==> src/rtl/trig_rate_limiter_pkg.sv <==
// Shared types and helpers for the trigger rate limiter.
package trig_rate_limiter_pkg;

   typedef enum logic [1:0] {
      DISABLED = 2'd0,
      ARMED    = 2'd1,
      HOLDOFF  = 2'd2
   } state_t;

   localparam int CNT_W = 32;

   function automatic logic [CNT_W-1:0] sat_inc(input logic [CNT_W-1:0] v, input logic inc);
      return (inc && (v != '1)) ? v + CNT_W'(1) : v;
   endfunction

endpackage

==> src/rtl/trig_rate_limiter_if.sv <==
// AXI4-Stream style trigger channel (data/valid/ready).
interface trig_rate_limiter_if #(
   parameter int DATA_WIDTH = 32
);
   logic [DATA_WIDTH-1:0] tdata;
   logic                  tvalid;
   logic                  tready;

   modport master (output tdata, output tvalid, input tready);
   modport slave  (input tdata, input tvalid, output tready);
endinterface

==> src/rtl/trig_rl_fifo.sv <==
// Small first-word-fall-through FIFO; head word and valid come straight from registers.
module trig_rl_fifo #(
   parameter int DATA_WIDTH = 32,
   parameter int FIFO_DEPTH = 4,
   localparam int AW = $clog2(FIFO_DEPTH),
   localparam int CW = AW + 1
) (
   input  logic                  clk,
   input  logic                  rst,
   input  logic                  i_clr,
   input  logic                  i_wr,
   input  logic [DATA_WIDTH-1:0] i_wdata,
   input  logic                  i_rd,
   output logic [DATA_WIDTH-1:0] o_rdata,
   output logic                  o_full,
   output logic                  o_empty,
   output logic [CW-1:0]         o_count
);

   logic [DATA_WIDTH-1:0] r_mem [FIFO_DEPTH];
   logic [AW-1:0]         r_wptr;
   logic [AW-1:0]         r_rptr;
   logic [CW-1:0]         r_count;
   logic                  w_wr;
   logic                  w_rd;

   assign o_full  = (r_count == CW'(FIFO_DEPTH));
   assign o_empty = (r_count == '0);
   assign o_count = r_count;
   assign o_rdata = r_mem[r_rptr];
   assign w_wr    = i_wr && !o_full;
   assign w_rd    = i_rd && !o_empty;

   always_ff @(posedge clk or posedge rst) begin
      if (rst) begin
         for (int i = 0; i < FIFO_DEPTH; i++) r_mem[i] <= '0;
         r_wptr  <= '0;
         r_rptr  <= '0;
         r_count <= '0;
      end else if (i_clr) begin
         r_wptr  <= '0;
         r_rptr  <= '0;
         r_count <= '0;
      end else begin
         if (w_wr) begin
            r_mem[r_wptr] <= i_wdata;
            r_wptr        <= r_wptr + AW'(1);
         end
         if (w_rd) r_rptr <= r_rptr + AW'(1);
         r_count <= r_count + CW'(w_wr) - CW'(w_rd);
      end
   end

endmodule

==> src/rtl/trig_rate_limiter.sv <==
// Trigger holdoff + per-window quota limiter; excess triggers are dropped and counted.
module trig_rate_limiter
   import trig_rate_limiter_pkg::*;
#(
   parameter int DATA_WIDTH   = 32,
   parameter int FIFO_DEPTH   = 4,
   parameter int HOLDOFF_BITS = 16,
   parameter int WINDOW_BITS  = 20,
   parameter int QUOTA_BITS   = 8
) (
   input  logic                    ifclk,
   input  logic                    rst_i,
   input  logic                    runrst_i,
   input  logic                    enable_i,
   input  logic [HOLDOFF_BITS-1:0] holdoff_i,
   input  logic [WINDOW_BITS-1:0]  window_len_i,
   input  logic [QUOTA_BITS-1:0]   max_count_i,
   trig_rate_limiter_if.slave      s_trig,
   trig_rate_limiter_if.master     m_trig,
   output logic [CNT_W-1:0]        accepted_count_o,
   output logic [CNT_W-1:0]        dropped_count_o,
   output logic                    holdoff_active_o
);

   localparam int FCW = $clog2(FIFO_DEPTH) + 1;

   state_t                  r_state, w_state_nxt;
   logic [HOLDOFF_BITS-1:0] r_ho_cnt, w_ho_nxt;
   logic [WINDOW_BITS-1:0]  r_win_tmr, w_tmr_nxt;
   logic [QUOTA_BITS-1:0]   r_win_cnt, w_wcnt_nxt;
   logic [CNT_W-1:0]        r_acc, r_drp;

   logic           w_full, w_empty;
   logic [FCW-1:0] w_unused_count;
   logic           w_quota_ok, w_terminal, w_accept, w_drop;

   assign w_quota_ok = (max_count_i == '0) || (window_len_i == '0) || (r_win_cnt < max_count_i);
   // Also catches window_len_i == 0 and a window shortened below the running timer.
   assign w_terminal = ({1'b0, r_win_tmr} + (WINDOW_BITS+1)'(1)) >= {1'b0, window_len_i};
   assign w_accept   = !runrst_i && enable_i && (r_state == ARMED) && s_trig.tvalid
                       && w_quota_ok && !w_full;
   assign w_drop     = !runrst_i && enable_i && s_trig.tvalid && !w_accept;

   always_comb begin
      w_state_nxt = r_state;
      w_ho_nxt    = r_ho_cnt;
      w_tmr_nxt   = r_win_tmr;
      w_wcnt_nxt  = r_win_cnt;
      if (runrst_i || !enable_i) begin
         w_state_nxt = (runrst_i && enable_i) ? ARMED : DISABLED;
         w_ho_nxt    = '0;
         w_tmr_nxt   = '0;
         w_wcnt_nxt  = '0;
      end else begin
         case (r_state)
            DISABLED: w_state_nxt = ARMED;
            ARMED: begin
               if (w_accept && (holdoff_i != '0)) begin
                  w_state_nxt = HOLDOFF;
                  w_ho_nxt    = holdoff_i;
               end
            end
            HOLDOFF: begin
               w_ho_nxt = r_ho_cnt - HOLDOFF_BITS'(1);
               if (r_ho_cnt == HOLDOFF_BITS'(1)) w_state_nxt = ARMED;
            end
            default: w_state_nxt = DISABLED;
         endcase
         if (r_state != DISABLED) begin
            if (w_terminal) begin
               w_tmr_nxt  = '0;
               w_wcnt_nxt = '0;
            end else begin
               w_tmr_nxt  = r_win_tmr + WINDOW_BITS'(1);
               w_wcnt_nxt = (w_accept && (r_win_cnt != '1)) ? r_win_cnt + QUOTA_BITS'(1) : r_win_cnt;
            end
         end
      end
   end

   always_ff @(posedge ifclk or posedge rst_i) begin
      if (rst_i) begin
         r_state   <= DISABLED;
         r_ho_cnt  <= '0;
         r_win_tmr <= '0;
         r_win_cnt <= '0;
         r_acc     <= '0;
         r_drp     <= '0;
      end else begin
         r_state   <= w_state_nxt;
         r_ho_cnt  <= w_ho_nxt;
         r_win_tmr <= w_tmr_nxt;
         r_win_cnt <= w_wcnt_nxt;
         if (runrst_i) begin
            r_acc <= '0;
            r_drp <= '0;
         end else begin
            r_acc <= sat_inc(r_acc, w_accept);
            r_drp <= sat_inc(r_drp, w_drop);
         end
      end
   end

   trig_rl_fifo #(
      .DATA_WIDTH(DATA_WIDTH),
      .FIFO_DEPTH(FIFO_DEPTH)
   ) u_fifo (
      .clk    (ifclk),
      .rst    (rst_i),
      .i_clr  (runrst_i),
      .i_wr   (w_accept),
      .i_wdata(s_trig.tdata),
      .i_rd   (m_trig.tready),
      .o_rdata(m_trig.tdata),
      .o_full (w_full),
      .o_empty(w_empty),
      .o_count(w_unused_count)
   );

   assign m_trig.tvalid    = !w_empty;
   assign s_trig.tready    = 1'b1;
   assign accepted_count_o = r_acc;
   assign dropped_count_o  = r_drp;
   assign holdoff_active_o = (r_state == HOLDOFF);

endmodule

==> src/flat_wrapper.sv <==
// flat-port wrapper written by rule: the top's interface ports become plain ports
module trig_rate_limiter_flat import trig_rate_limiter_pkg::*;
#(
   parameter int DATA_WIDTH   = 32,
   parameter int FIFO_DEPTH   = 4,
   parameter int HOLDOFF_BITS = 16,
   parameter int WINDOW_BITS  = 20,
   parameter int QUOTA_BITS   = 8
)
  (ifclk, rst_i, runrst_i, enable_i, holdoff_i, window_len_i, max_count_i, accepted_count_o, dropped_count_o, holdoff_active_o, s_trig_tdata, s_trig_tvalid, s_trig_tready, m_trig_tdata, m_trig_tvalid, m_trig_tready);
  trig_rate_limiter_if #(.DATA_WIDTH(DATA_WIDTH)) s_trig_i ();
  trig_rate_limiter_if #(.DATA_WIDTH(DATA_WIDTH)) m_trig_i ();
  input  logic ifclk;
  input  logic rst_i;
  input  logic runrst_i;
  input  logic enable_i;
  input  logic [HOLDOFF_BITS-1:0] holdoff_i;
  input  logic [WINDOW_BITS-1:0] window_len_i;
  input  logic [QUOTA_BITS-1:0] max_count_i;
  output logic [CNT_W-1:0] accepted_count_o;
  output logic [CNT_W-1:0] dropped_count_o;
  output logic holdoff_active_o;
  input wire logic [$bits(s_trig_i.tdata)-1:0] s_trig_tdata;
  input wire logic [$bits(s_trig_i.tvalid)-1:0] s_trig_tvalid;
  output wire logic [$bits(s_trig_i.tready)-1:0] s_trig_tready;
  output wire logic [$bits(m_trig_i.tdata)-1:0] m_trig_tdata;
  output wire logic [$bits(m_trig_i.tvalid)-1:0] m_trig_tvalid;
  input wire logic [$bits(m_trig_i.tready)-1:0] m_trig_tready;
  assign s_trig_i.tdata = s_trig_tdata;
  assign s_trig_i.tvalid = s_trig_tvalid;
  assign s_trig_tready = s_trig_i.tready;
  assign m_trig_tdata = m_trig_i.tdata;
  assign m_trig_tvalid = m_trig_i.tvalid;
  assign m_trig_i.tready = m_trig_tready;
  trig_rate_limiter #(.DATA_WIDTH(DATA_WIDTH), .FIFO_DEPTH(FIFO_DEPTH), .HOLDOFF_BITS(HOLDOFF_BITS), .WINDOW_BITS(WINDOW_BITS), .QUOTA_BITS(QUOTA_BITS)) u_core (.ifclk(ifclk), .rst_i(rst_i), .runrst_i(runrst_i), .enable_i(enable_i), .holdoff_i(holdoff_i), .window_len_i(window_len_i), .max_count_i(max_count_i), .s_trig(s_trig_i), .m_trig(m_trig_i), .accepted_count_o(accepted_count_o), .dropped_count_o(dropped_count_o), .holdoff_active_o(holdoff_active_o));
endmodule
==> config.mk <==
export PLATFORM = asap7
export DESIGN_NAME = trig_rate_limiter_flat
export DESIGN_NICKNAME = d
export VERILOG_FILES = /design/src/rtl/trig_rate_limiter_pkg.sv /design/src/rtl/trig_rate_limiter_if.sv /design/src/rtl/trig_rl_fifo.sv /design/src/rtl/trig_rate_limiter.sv /design/src/flat_wrapper.sv
export SDC_FILE = /design/constraint.sdc
export NUM_CORES = 1
export LEC_CHECK = 0
export ABC_CLOCK_PERIOD_IN_PS = 1417
export BUFFER_PORTS_ARGS = -buffer_cell BUFx2_ASAP7_75t_R
export CORE_MARGIN = 3
export CORE_UTILIZATION = 45
export CORNER = TC
export CTS_CLUSTER_DIAMETER = 50
export CTS_CLUSTER_SIZE = 8
export DETAILED_ROUTE_END_ITERATION = 8
export PLACE_DENSITY = 0.66
export SLEW_MARGIN = 5
export SYNTH_ARGS = -nofsm -noshare
export SYNTH_HDL_FRONTEND = slang
export SYNTH_SLANG_ARGS = --single-unit
==> constraint.sdc <==
# times in ps, capacitances in fF
create_clock -name ifclk -period 1417 [get_ports ifclk]
set_input_delay 283.4 -clock ifclk [delete_from_list [all_inputs] [get_ports ifclk]]
set_output_delay 283.4 -clock ifclk [all_outputs]
set_load 2 [all_outputs]
==> results.env, run 1 <==
RUN_STATUS='completed'
CLK_PATH_BUF_DEPTH=3
POSTCTSSETUPREPAIRBUFS=0
GLOBAL_ROUTE.USAGE.TOTAL_PCT=7.46
DRT-PASS1-ITER-COUNT=4
ROUTEDWLPERCELL_UM=2.40
CP_DATA_REQUIRED_TIME_PS=1134
FINAL-SETUP-VIOL-COUNT=0
TIMING.FINAL.CRIT_SHARE_PCT=52.8
SYNTH_XOR_AREA_SHARE_PCT=3.93
CTS_TREE='built'
ROUTE.DETAILED.VIAS_PER_INST=7.44
ROUTE.FINAL.WIRE_LENGTH_UM=4890
FINAL_HOLD_VIOL_COUNT=0
COREAREA_UM2=453
PLACED_AREA_UM2=231
NUMBER_OF_MAX_CAP_VIOLATIONS=0
SYNTH_FA_HA_AREA_SHARE_PCT=0.224
SYNTH_COMB_AREA_LEADER='compound AO/OA/AOI/OAI gates'
PORTBUFFERS=179
DESIGN.DIE.AREA_UM2=757
FINISH.INSTANCE_AREA_UM2=244
ACTUAL_SLEW_AT_THE_WORST_MAX_SLEW_PIN_PS=259
LARGEST_NET_DEGREE_AT_THE_START_OF_GLOBAL_ROUTING=149
LAYOUT.CELLS.MOST_COMMON_LIST='246 x TIEHIx1_ASAP7_75t_R, 245 x DFFASRHQNx1_ASAP7_75t_R, 179 x BUFx2_ASAP7_75t_R, 177 x NAND2x1_ASAP7_75t_R, 176 x INVx1_ASAP7_75t_R'
SYNTH.YOSYS.WARNINGS=1
LAYOUT_COMMONEST_CELL='TIEHIx1_ASAP7_75t_R'
WORST_HOLD_PATH_TYPE='reg2reg'
ANTENNADIODECOUNT=0
CTS_ROOT_BUFFER='BUFx8_ASAP7_75t_R'
DRV_SLEW=0
DR_TOTAL_VIAS=15193
M3_LENGTH_UM=2270
SHARE_OF_POST_ROUTE_CELLS_WITH_DRIVE_STRENGTH_ABOVE_1_PCT=30.3
TIMING.CLOCK.SKEW_PS=8.89
CRIT_PATH_MAX_FANOUT=34
DETAIL-ROUTE-ANTENNA-NETS=0
WORSTSKEWPAIRLATENCY_PS=90
PROPORTION_OF_POWER_DRAWN_BY_THE_CLOCK_NETWORK_PCT=41.0
MAX_FREQ_GHz=1.34
POWER.DENSITY_mW_PER_MM2=2650
VIAS_IN_THE_FIRST_GLOBAL_ROUTE=13376
RELSLEWSLACK_PCT=19.1
INITIAL_CORE_UTIL_PCT=46.0
GLOBALPLACE.CONGESTION=0.549
AVGSYNTHCELLAREA_UM2=0.139
SYNTHARSTFLOPSHARE_PCT=100
DP_HPWL_UM=3380
FIN_CRIT_PS=749
SYN_AREA_UM2=208
CLKSINKCOUNT=245
M2WIRELENGTH_UM=1790
POWER.SHARE.COMBINATIONAL_PCT=29.0
CRITICALPATHCATEGORY='reg2out'
GLOBAL_ROUTE.OVERFLOW_TOTAL=0
GRT_SETUP_UNREPAIRED='no'
MAX-VDD-IR-DROP_uV=1530
M4ROUTEDLENGTH_UM=644
CTS-BUFFERS-INSERTED=36
TOTAL_SWITCHING_POWER_uW=196
SYNTH_SIMPLE_GATE_AREA_SHARE_PCT=21.8
POST_CTS_HOLD_BUFFER_COUNT=0
SYNTHESIS.INSTANCES=1494
SYNTH_COMPOUND_GATE_AREA_SHARE_PCT=22.6
SYNTH.LIB_CELLS_USED.DISTINCT=45
DIE_HEIGHT_UM=27.5
CP-START-KIND='register'
SYN2LAYOUT_AREA_GROWTH_PCT=17.1
SYNTH_FLOP_CELL='DFFASRHQNx1_ASAP7_75t_R'
GRT_FIRST_PASS_WIRELENGTH_UM=7430
CP_DATA_ARRIVAL_TIME_PS=465
WORST_SETUP_HOLD_PATH_CLK_SLEW_PS=11
P_SEQ_SHARE_PCT=30.0
CLOCK_TREE.HTREE_LEVEL_COUNT=2
CORE.ROWCOUNT=78
SYNTH_SEQ_CELLS=245
POWER_SWITCHING_SHARE_PCT=30.3
FIN_SETUP_TNS_PS=0
NUM_IO_PINS=181
DETAIL_ROUTE.ITER0.VIOLATIONS=357
CHIPWIDTH_UM=27.5
CELLINTERNALPOWER_uW=450
WORSTSETUPENDPOINTTYPE='primary output'
FILLERS=2424
FINAL_NETS=1966
POST_CTS_RESIZED=0
PART_OF_THE_YOSYS_AREA_USED_FOR_SEQUENTIAL_ELEMENTS_PCT=44.6
DRC_ERRORS=0
POWER_LEAKAGE_uW=0.198
==> cells by family after synthesis <==
| kind of cell | Yosys count |
|---|---|
| AOI/OAI and AO/OA | 439 |
| xor gates and xnor gates | 51 |
| buffers and inverters | 261 |
| adders and majority gates | 3 |
| other | 1 |
| and+or+nand+nor | 494 |
| DFF | 245 |
==> critical path, cell delays in order, from the launching register on <==
cell and delay, ps:
DFFASRHQNx1_ASAP7_75t_R 53, BUFx3_ASAP7_75t_R 56, INVx1_ASAP7_75t_R 114, OA211x2_ASAP7_75t_R 90, AO21x1_ASAP7_75t_R 27, BUFx2_ASAP7_75t_R 24
==> final cells by class <==
class / instances / area, um^2 / share of cell area, %
tie cells: 246 / 10.8 / 4.41
flip-flops and latches: 245 / 92.9 / 38.1
repair buffers: 190 / 14.9 / 6.10
multi-input cells: 987 / 101 / 41.4
well taps: 156 / 4.55 / 1.86
inverters: 177 / 7.79 / 3.19
clock inverters: 1 / 0.379 / 0.155
clock buffers: 39 / 11.7 / 4.78
==> metal layers <==
metal / share of wire [%] / GRT usage, % / vias up
M1: - / - / 5606
M6: 0 / 0 / 0
M7: 0 / 0 / -
M2: 37 / 16.9 / 8515
M3: 46 / 14.0 / 918
M4: 13 / 3.70 / 154
M5: 3.7 / 1.92 / 0
==> state kept, by name (all words and copies together) (netlist names) <==
register / cells
u_core.dropped_count_o: 32
u_core.u_fifo.r_wptr: 2
u_core.u_fifo.r_rptr: 2
u_core.r_state: 2
u_core.u_fifo.o_count: 3
u_core.accepted_count_o: 32
u_core.r_win_tmr: 20
u_core.u_fifo.r_mem: 128
u_core.r_ho_cnt: 16
u_core.r_win_cnt: 8
==> metrics by stage <==
| step | std cells | setup WS (ps) | util, % | hold WS, ps | power (uW) |
|---|---|---|---|---|---|
| detailed placement | 1999 | 635 | 51.1 | 61.9 | 385 |
| global route | 2041 | 644 | 53.9 | 64.2 | 670 |
| global placement | 1999 | 640 | 51.1 | 61.0 | 385 |
| floorplan | 1739 | 458 | - | 58.2 | 339 |
| CTS | 2039 | 658 | 53.7 | 61.8 | 651 |
| finish | 2041 | 668 | 53.9 | 62.1 | 646 |
==> power by group through the flow <==
stage                     Combinational, uW  Sequential (uW)  Clock [uW]
after global routing                    199              195         276
after floorplan                         141              197           0
after CTS                               190              194         268
final                                   187              194         265
after detailed placement                189              196           0
after global placement                  188              196           0
==> cell usage after synthesis, types with 2 or more instances <==
| master | number | area [um^2] |
|---|---|---|
| NOR3x1_ASAP7_75t_R | 5 | 0.802 |
| AOI221x1_ASAP7_75t_R | 2 | 0.408 |
| OR3x1_ASAP7_75t_R | 57 | 4.99 |
| INVx1_ASAP7_75t_R | 177 | 7.74 |
| OA22x2_ASAP7_75t_R | 4 | 0.583 |
| DFFASRHQNx1_ASAP7_75t_R | 245 | 92.9 |
| OAI22x1_ASAP7_75t_R | 9 | 1.31 |
| XOR2x2_ASAP7_75t_R | 5 | 0.802 |
| OAI21x1_ASAP7_75t_R | 27 | 3.15 |
| AO211x2_ASAP7_75t_R | 2 | 0.467 |
| OA31x2_ASAP7_75t_R | 3 | 0.656 |
| AND2x2_ASAP7_75t_R | 40 | 3.50 |
| OR4x1_ASAP7_75t_R | 47 | 4.80 |
| XNOR2x2_ASAP7_75t_R | 46 | 7.38 |
| AO221x1_ASAP7_75t_R | 5 | 0.729 |
| AO21x1_ASAP7_75t_R | 123 | 10.8 |
| AO32x1_ASAP7_75t_R | 27 | 3.15 |
| BUFx3_ASAP7_75t_R | 3 | 0.262 |
| OA211x2_ASAP7_75t_R | 40 | 4.67 |
| AO22x1_ASAP7_75t_R | 10 | 1.31 |
| AND5x1_ASAP7_75t_R | 3 | 0.350 |
| OR2x2_ASAP7_75t_R | 27 | 2.36 |
| BUFx2_ASAP7_75t_R | 77 | 5.61 |
| BUFx6f_ASAP7_75t_R | 3 | 0.437 |
| AND2x4_ASAP7_75t_R | 3 | 0.437 |
| OA21x2_ASAP7_75t_R | 161 | 16.4 |
| NOR2x1_ASAP7_75t_R | 72 | 6.30 |
| OR5x1_ASAP7_75t_R | 13 | 1.52 |
| NAND2x1_ASAP7_75t_R | 177 | 15.5 |
| AOI211x1_ASAP7_75t_R | 2 | 0.350 |
| AND4x1_ASAP7_75t_R | 14 | 1.43 |
| MAJx2_ASAP7_75t_R | 2 | 0.262 |
| AND3x1_ASAP7_75t_R | 32 | 2.80 |
| AOI21x1_ASAP7_75t_R | 20 | 2.33 |
==> final timing paths <==
path,start,endpoint,slack [ps],depth (start not counted)
max,u_core.u_fifo.r_rptr[0],m_trig_tdata[4],668,5
min,u_core.r_win_tmr[18],u_core.r_win_tmr[18],62,1
max reg2reg,u_core.accepted_count_o[0],u_core.accepted_count_o[24],793,10
min reg2reg,u_core.r_win_tmr[18],u_core.r_win_tmr[18],62,1
max in group asynchronous,rst_i,u_core.r_win_tmr[10],1030,4
min in group asynchronous,rst_i,u_core.u_fifo.r_mem[89],214,2
No activity file was read; power rests on OpenSTA's default activity.
==> run 2: changes to the inputs <==
- ABC_AREA: not set -> 1
- ABC_CLOCK_PERIOD_IN_PS: 1417 -> 750
- clock period: 1417 -> 750 ps (I/O delays scaled with it)
==> run 2 against run 1 <==
Global-route usage about the same. Clock skew up 0.55 ps. Routed wire length up 3.3%. Clock-buffer cell count down 1. Critical path type is now reg2reg.
==> results.env, run 2 <==
RUN_STATUS='completed'
WORSTSETUPENDPOINTTYPE='register'
FINAL_HOLD_VIOL_COUNT=0  # unchanged
POST-SYNTH-TOP-COUNT-CELL='DFFASRHQNx1_ASAP7_75t_R'
SYNTH_COMMONEST_CELLS='245 x DFFASRHQNx1_ASAP7_75t_R, 238 x AO21x1_ASAP7_75t_R, 216 x NAND2x1_ASAP7_75t_R, 157 x NOR2x1_ASAP7_75t_R, 145 x INVx1_ASAP7_75t_R'
INITIAL_CORE_UTIL_PCT=45.6  # -0.39 points
CRITICALPATHCATEGORY='reg2reg'
SYNTHARSTFLOPSHARE_PCT=100  # unchanged
MAX-VDD-IR-DROP_uV=3920  # +160%
CRIT_PATH_FREQUENT_CELL='NAND2x1_ASAP7_75t_R'
DIE_HEIGHT_UM=28.1  # +2.2%
NUMBER_OF_MAX_CAP_VIOLATIONS=0  # unchanged
FF2FF_PATH_DEPTH=13  # +3
DRC_ERRORS=0  # unchanged
FIN_CRIT_PS=574
SYNTH_XOR_AREA_SHARE_PCT=4.23  # +0.30 points
SYNTH.YOSYS.WARNINGS=1  # unchanged
SYNTH_COMPOUND_GATE_AREA_SHARE_PCT=23.7  # +1.1 points
GRT_SETUP_UNREPAIRED='no'
DRV_SLEW=0  # unchanged
CRITICAL_PATH.MAX_STAGE_DELAY_PS=113  # about the same
FINISH.INSTANCE_AREA_UM2=257  # +5.4%
ROUTEDWLPERCELL_UM=2.33  # -2.5%
WHS_PATH_DEPTH=1  # unchanged
GLOBALPLACE.CONGESTION=0.553  # +0.67%
CLOCK_TREE.HTREE_LEVEL_COUNT=2  # unchanged
CLKSINKCOUNT=245  # unchanged
FINAL-SETUP-VIOL-COUNT=0  # unchanged
ACTUAL_SLEW_AT_THE_WORST_MAX_SLEW_PIN_PS=292  # +33.7 ps
LAYOUT_COMMONEST_CELL='TIEHIx1_ASAP7_75t_R'
LAYOUT.CELLS.MOST_COMMON_LIST='246 x TIEHIx1_ASAP7_75t_R, 245 x DFFASRHQNx1_ASAP7_75t_R, 238 x AO21x1_ASAP7_75t_R, 216 x NAND2x1_ASAP7_75t_R, 179 x BUFx2_ASAP7_75t_R'
TIMING.REG2REG.SETUP_SLACK_PS=176  # -617 ps
WORST_SETUP_SLACK_AFTER_PLACEMENT_PS=159  # -476 ps
POWER_LEAKAGE_uW=0.199  # +0.88%
SYNTH_TOP_CELL_AREA_SHARE_PCT=42.1  # -2.5 points
FIN_SETUP_TNS_PS=0  # unchanged
CP_DATA_REQUIRED_TIME_PS=827  # -306 ps
SYN_AREA_UM2=220  # +5.8%
SYNTHESIS.INSTANCES=1595  # +6.8%
POSTCTSSETUPREPAIRBUFS=0  # unchanged
SYNTH_FA_HA_AREA_SHARE_PCT=0.212  # -0.012 points
GRT_FIRST_PASS_WIRELENGTH_UM=7830  # +5.4%
DR_TOTAL_VIAS=15749  # +3.7%
YOSYS-TOP-CELLS-AREA='DFFASRHQNx1_ASAP7_75t_R 42%, AO21x1_ASAP7_75t_R 9.4%, NAND2x1_ASAP7_75t_R 8.6%, NOR2x1_ASAP7_75t_R 6.2%, OAI21x1_ASAP7_75t_R 4.7%'
CRITICAL_PATH.CELL_CHAIN='NOR2x2 -> NAND2x2 -> NOR3x2 -> NAND3x2 -> NOR2x1 -> OAI21x1 -> NAND2x1 -> INVx1 -> NAND2x1 -> OAI21x1 -> NOR2x1 -> NAND2x1 -> OAI22x1'
DESIGN.DIE.AREA_UM2=792  # +4.5%
SYNTH_SEQ_CELLS=245  # unchanged
SYNTHDOMINANTAREACELLTYPE='DFFASRHQNx1_ASAP7_75t_R'
DRT-PASS1-ITER-COUNT=3  # -1
SHARE_OF_POST_ROUTE_CELLS_WITH_DRIVE_STRENGTH_ABOVE_1_PCT=22.5  # -7.8 points
CTS_ROOT_BUFFER='BUFx8_ASAP7_75t_R'
CORE.ROWCOUNT=81  # +3.8%
POWER.DENSITY_mW_PER_MM2=4910  # +85%
DETAIL_ROUTE.ITER0.VIOLATIONS=318  # -11%
PLACED_AREA_UM2=245  # +5.9%
GLOBAL_ROUTE.OVERFLOW_TOTAL=0  # unchanged
PLACE.DETAILED.INSTANCES=2124  # +6.3%
CTS_TREE='built'
SYNTH_SIMPLE_GATE_AREA_SHARE_PCT=23.9  # +2.1 points
SYNTH_FLOP_CELL='DFFASRHQNx1_ASAP7_75t_R'
POST_CTS_RESIZED=0  # unchanged
CP-START-KIND='register'
DETAIL-ROUTE-ANTENNA-NETS=0  # unchanged
AVGSYNTHCELLAREA_UM2=0.138  # -0.88%
RELSLEWSLACK_PCT=8.63  # -11 points
WORST_HOLD_PATH_TYPE='reg2reg'
LARGEST_NET_DEGREE_AT_THE_START_OF_GLOBAL_ROUTING=110  # -26%
CRITPATHBUFINV=1  # -2
FINAL_NETS=2083  # +6.0%
LARGEST_REGISTER_FF_COUNT=128  # unchanged
MAX_FREQ_GHz=1.74
FINAL_CELL_COUNT_NO_FILL=2164  # +6.0%
CRITPATHSLOWESTCELL='NAND2x1_ASAP7_75t_R'
CTS-BUFFERS-INSERTED=36  # unchanged
POSTLAYOUTSETUPSLACKWORST_PS=176  # -493 ps
GLOBAL_ROUTE.USAGE.TOTAL_PCT=7.49  # +0.035 points
CRIT_FAMILY='simple AND/OR/NAND/NOR gates'
PORTBUFFERS=179  # unchanged
ANTENNADIODECOUNT=0  # unchanged
NUM_IO_PINS=181  # unchanged
DP_HPWL_UM=3520  # +4.3%
REGMOSTFLOPS='u_core.u_fifo.r_mem'
VIAS_IN_THE_FIRST_GLOBAL_ROUTE=14437  # +7.9%
CRIT_PATH_MAX_FANOUT=20  # -41%
ROUTE.DETAILED.VIAS_PER_INST=7.28  # -2.2%
CHIPWIDTH_UM=28.1  # +2.2%
ROUTE.FINAL.WIRE_LENGTH_UM=5050  # +3.3%
WORSTSKEWPAIRLATENCY_PS=93  # +3 ps
SYNTH_COMB_AREA_LEADER='simple AND/OR/NAND/NOR gates'
CLK_PATH_BUF_DEPTH=3  # unchanged
SYNTH.LIB_CELLS_USED.DISTINCT=42  # -6.7%
TIMING.CLOCK.SKEW_PS=9.44  # +0.552 ps
WORST_SETUP_HOLD_PATH_CLK_SLEW_PS=10  # about the same
SYN2LAYOUT_AREA_GROWTH_PCT=16.6
POST_CTS_HOLD_BUFFER_COUNT=0  # unchanged
CP_DATA_ARRIVAL_TIME_PS=652  # +186 ps
TIMING.FINAL.CRIT_SHARE_PCT=76.6
COREAREA_UM2=483  # +6.7%
CRIT_CELLS=13  # +8
PART_OF_THE_YOSYS_AREA_USED_FOR_SEQUENTIAL_ELEMENTS_PCT=42.1  # -2.5 points
[run 2: kinds of logic (layout without fill, tap and decap cells)]
kind of cell,count (synthesis),after routing
AOI/OAI and AO/OA,507,507
xor gates and xnor gates,58,58
adders and majority gates,3,3
buffers and inverters,226,388
DFF,245,245
other,1,246
and+or+nand+nor,555,555
[run 2: routing by layer]
layer / wire length [um] / vias up / track usage (%)
M1: - / 5868 / -
M2: 1850 / 8875 / 16.7
M3: 2360 / 824 / 14.3
M4: 578 / 178 / 3.28
M5: 271 / 4 / 2.61
M6: 0 / 0 / 0
M7: 0 / - / 0
[run 2: worst paths after layout]
| path | end | from |
|---|---|---|
| worst max-delay path | u_core.r_win_tmr[6] | u_core.r_win_tmr[0] |
| worst min-delay path | u_core.dropped_count_o[3] | u_core.dropped_count_o[3] |
| worst max register to register | u_core.r_win_tmr[6] | u_core.r_win_tmr[0] |
| worst min register to register | u_core.dropped_count_o[3] | u_core.dropped_count_o[3] |
| max in group asynchronous | u_core.u_fifo.r_mem[124] | rst_i |
| min in group asynchronous | u_core.dropped_count_o[13] | rst_i |
[run 2: power by group]
part | total (uW) | switching, uW | internal [uW]
clock | 501 | 179 | 322
combinational | 358 | 181 | 176
sequential | 402 | 36.0 | 366
[run 2: cell type report]
cell class	count	area (um^2)
multi-input cells	1123	115
inverters	148	6.62
repair buffers	200	15.0
tie cells	246	10.8
clock inverters	2	0.933
flip-flops and latches	245	92.9
fillers	2605	226
well taps	162	4.72
clock buffers	38	11.3
[run 2: metrics by stage]
step                total power [uW]  hold WS (ps)  util, %
floorplan                        691          53.9        -
global placement                 767          56.2     50.7
detailed placement               769          57.1     50.7
CTS                             1270          57.0     53.2
global route                    1310          58.7     53.2
finish                          1260          56.4     53.2
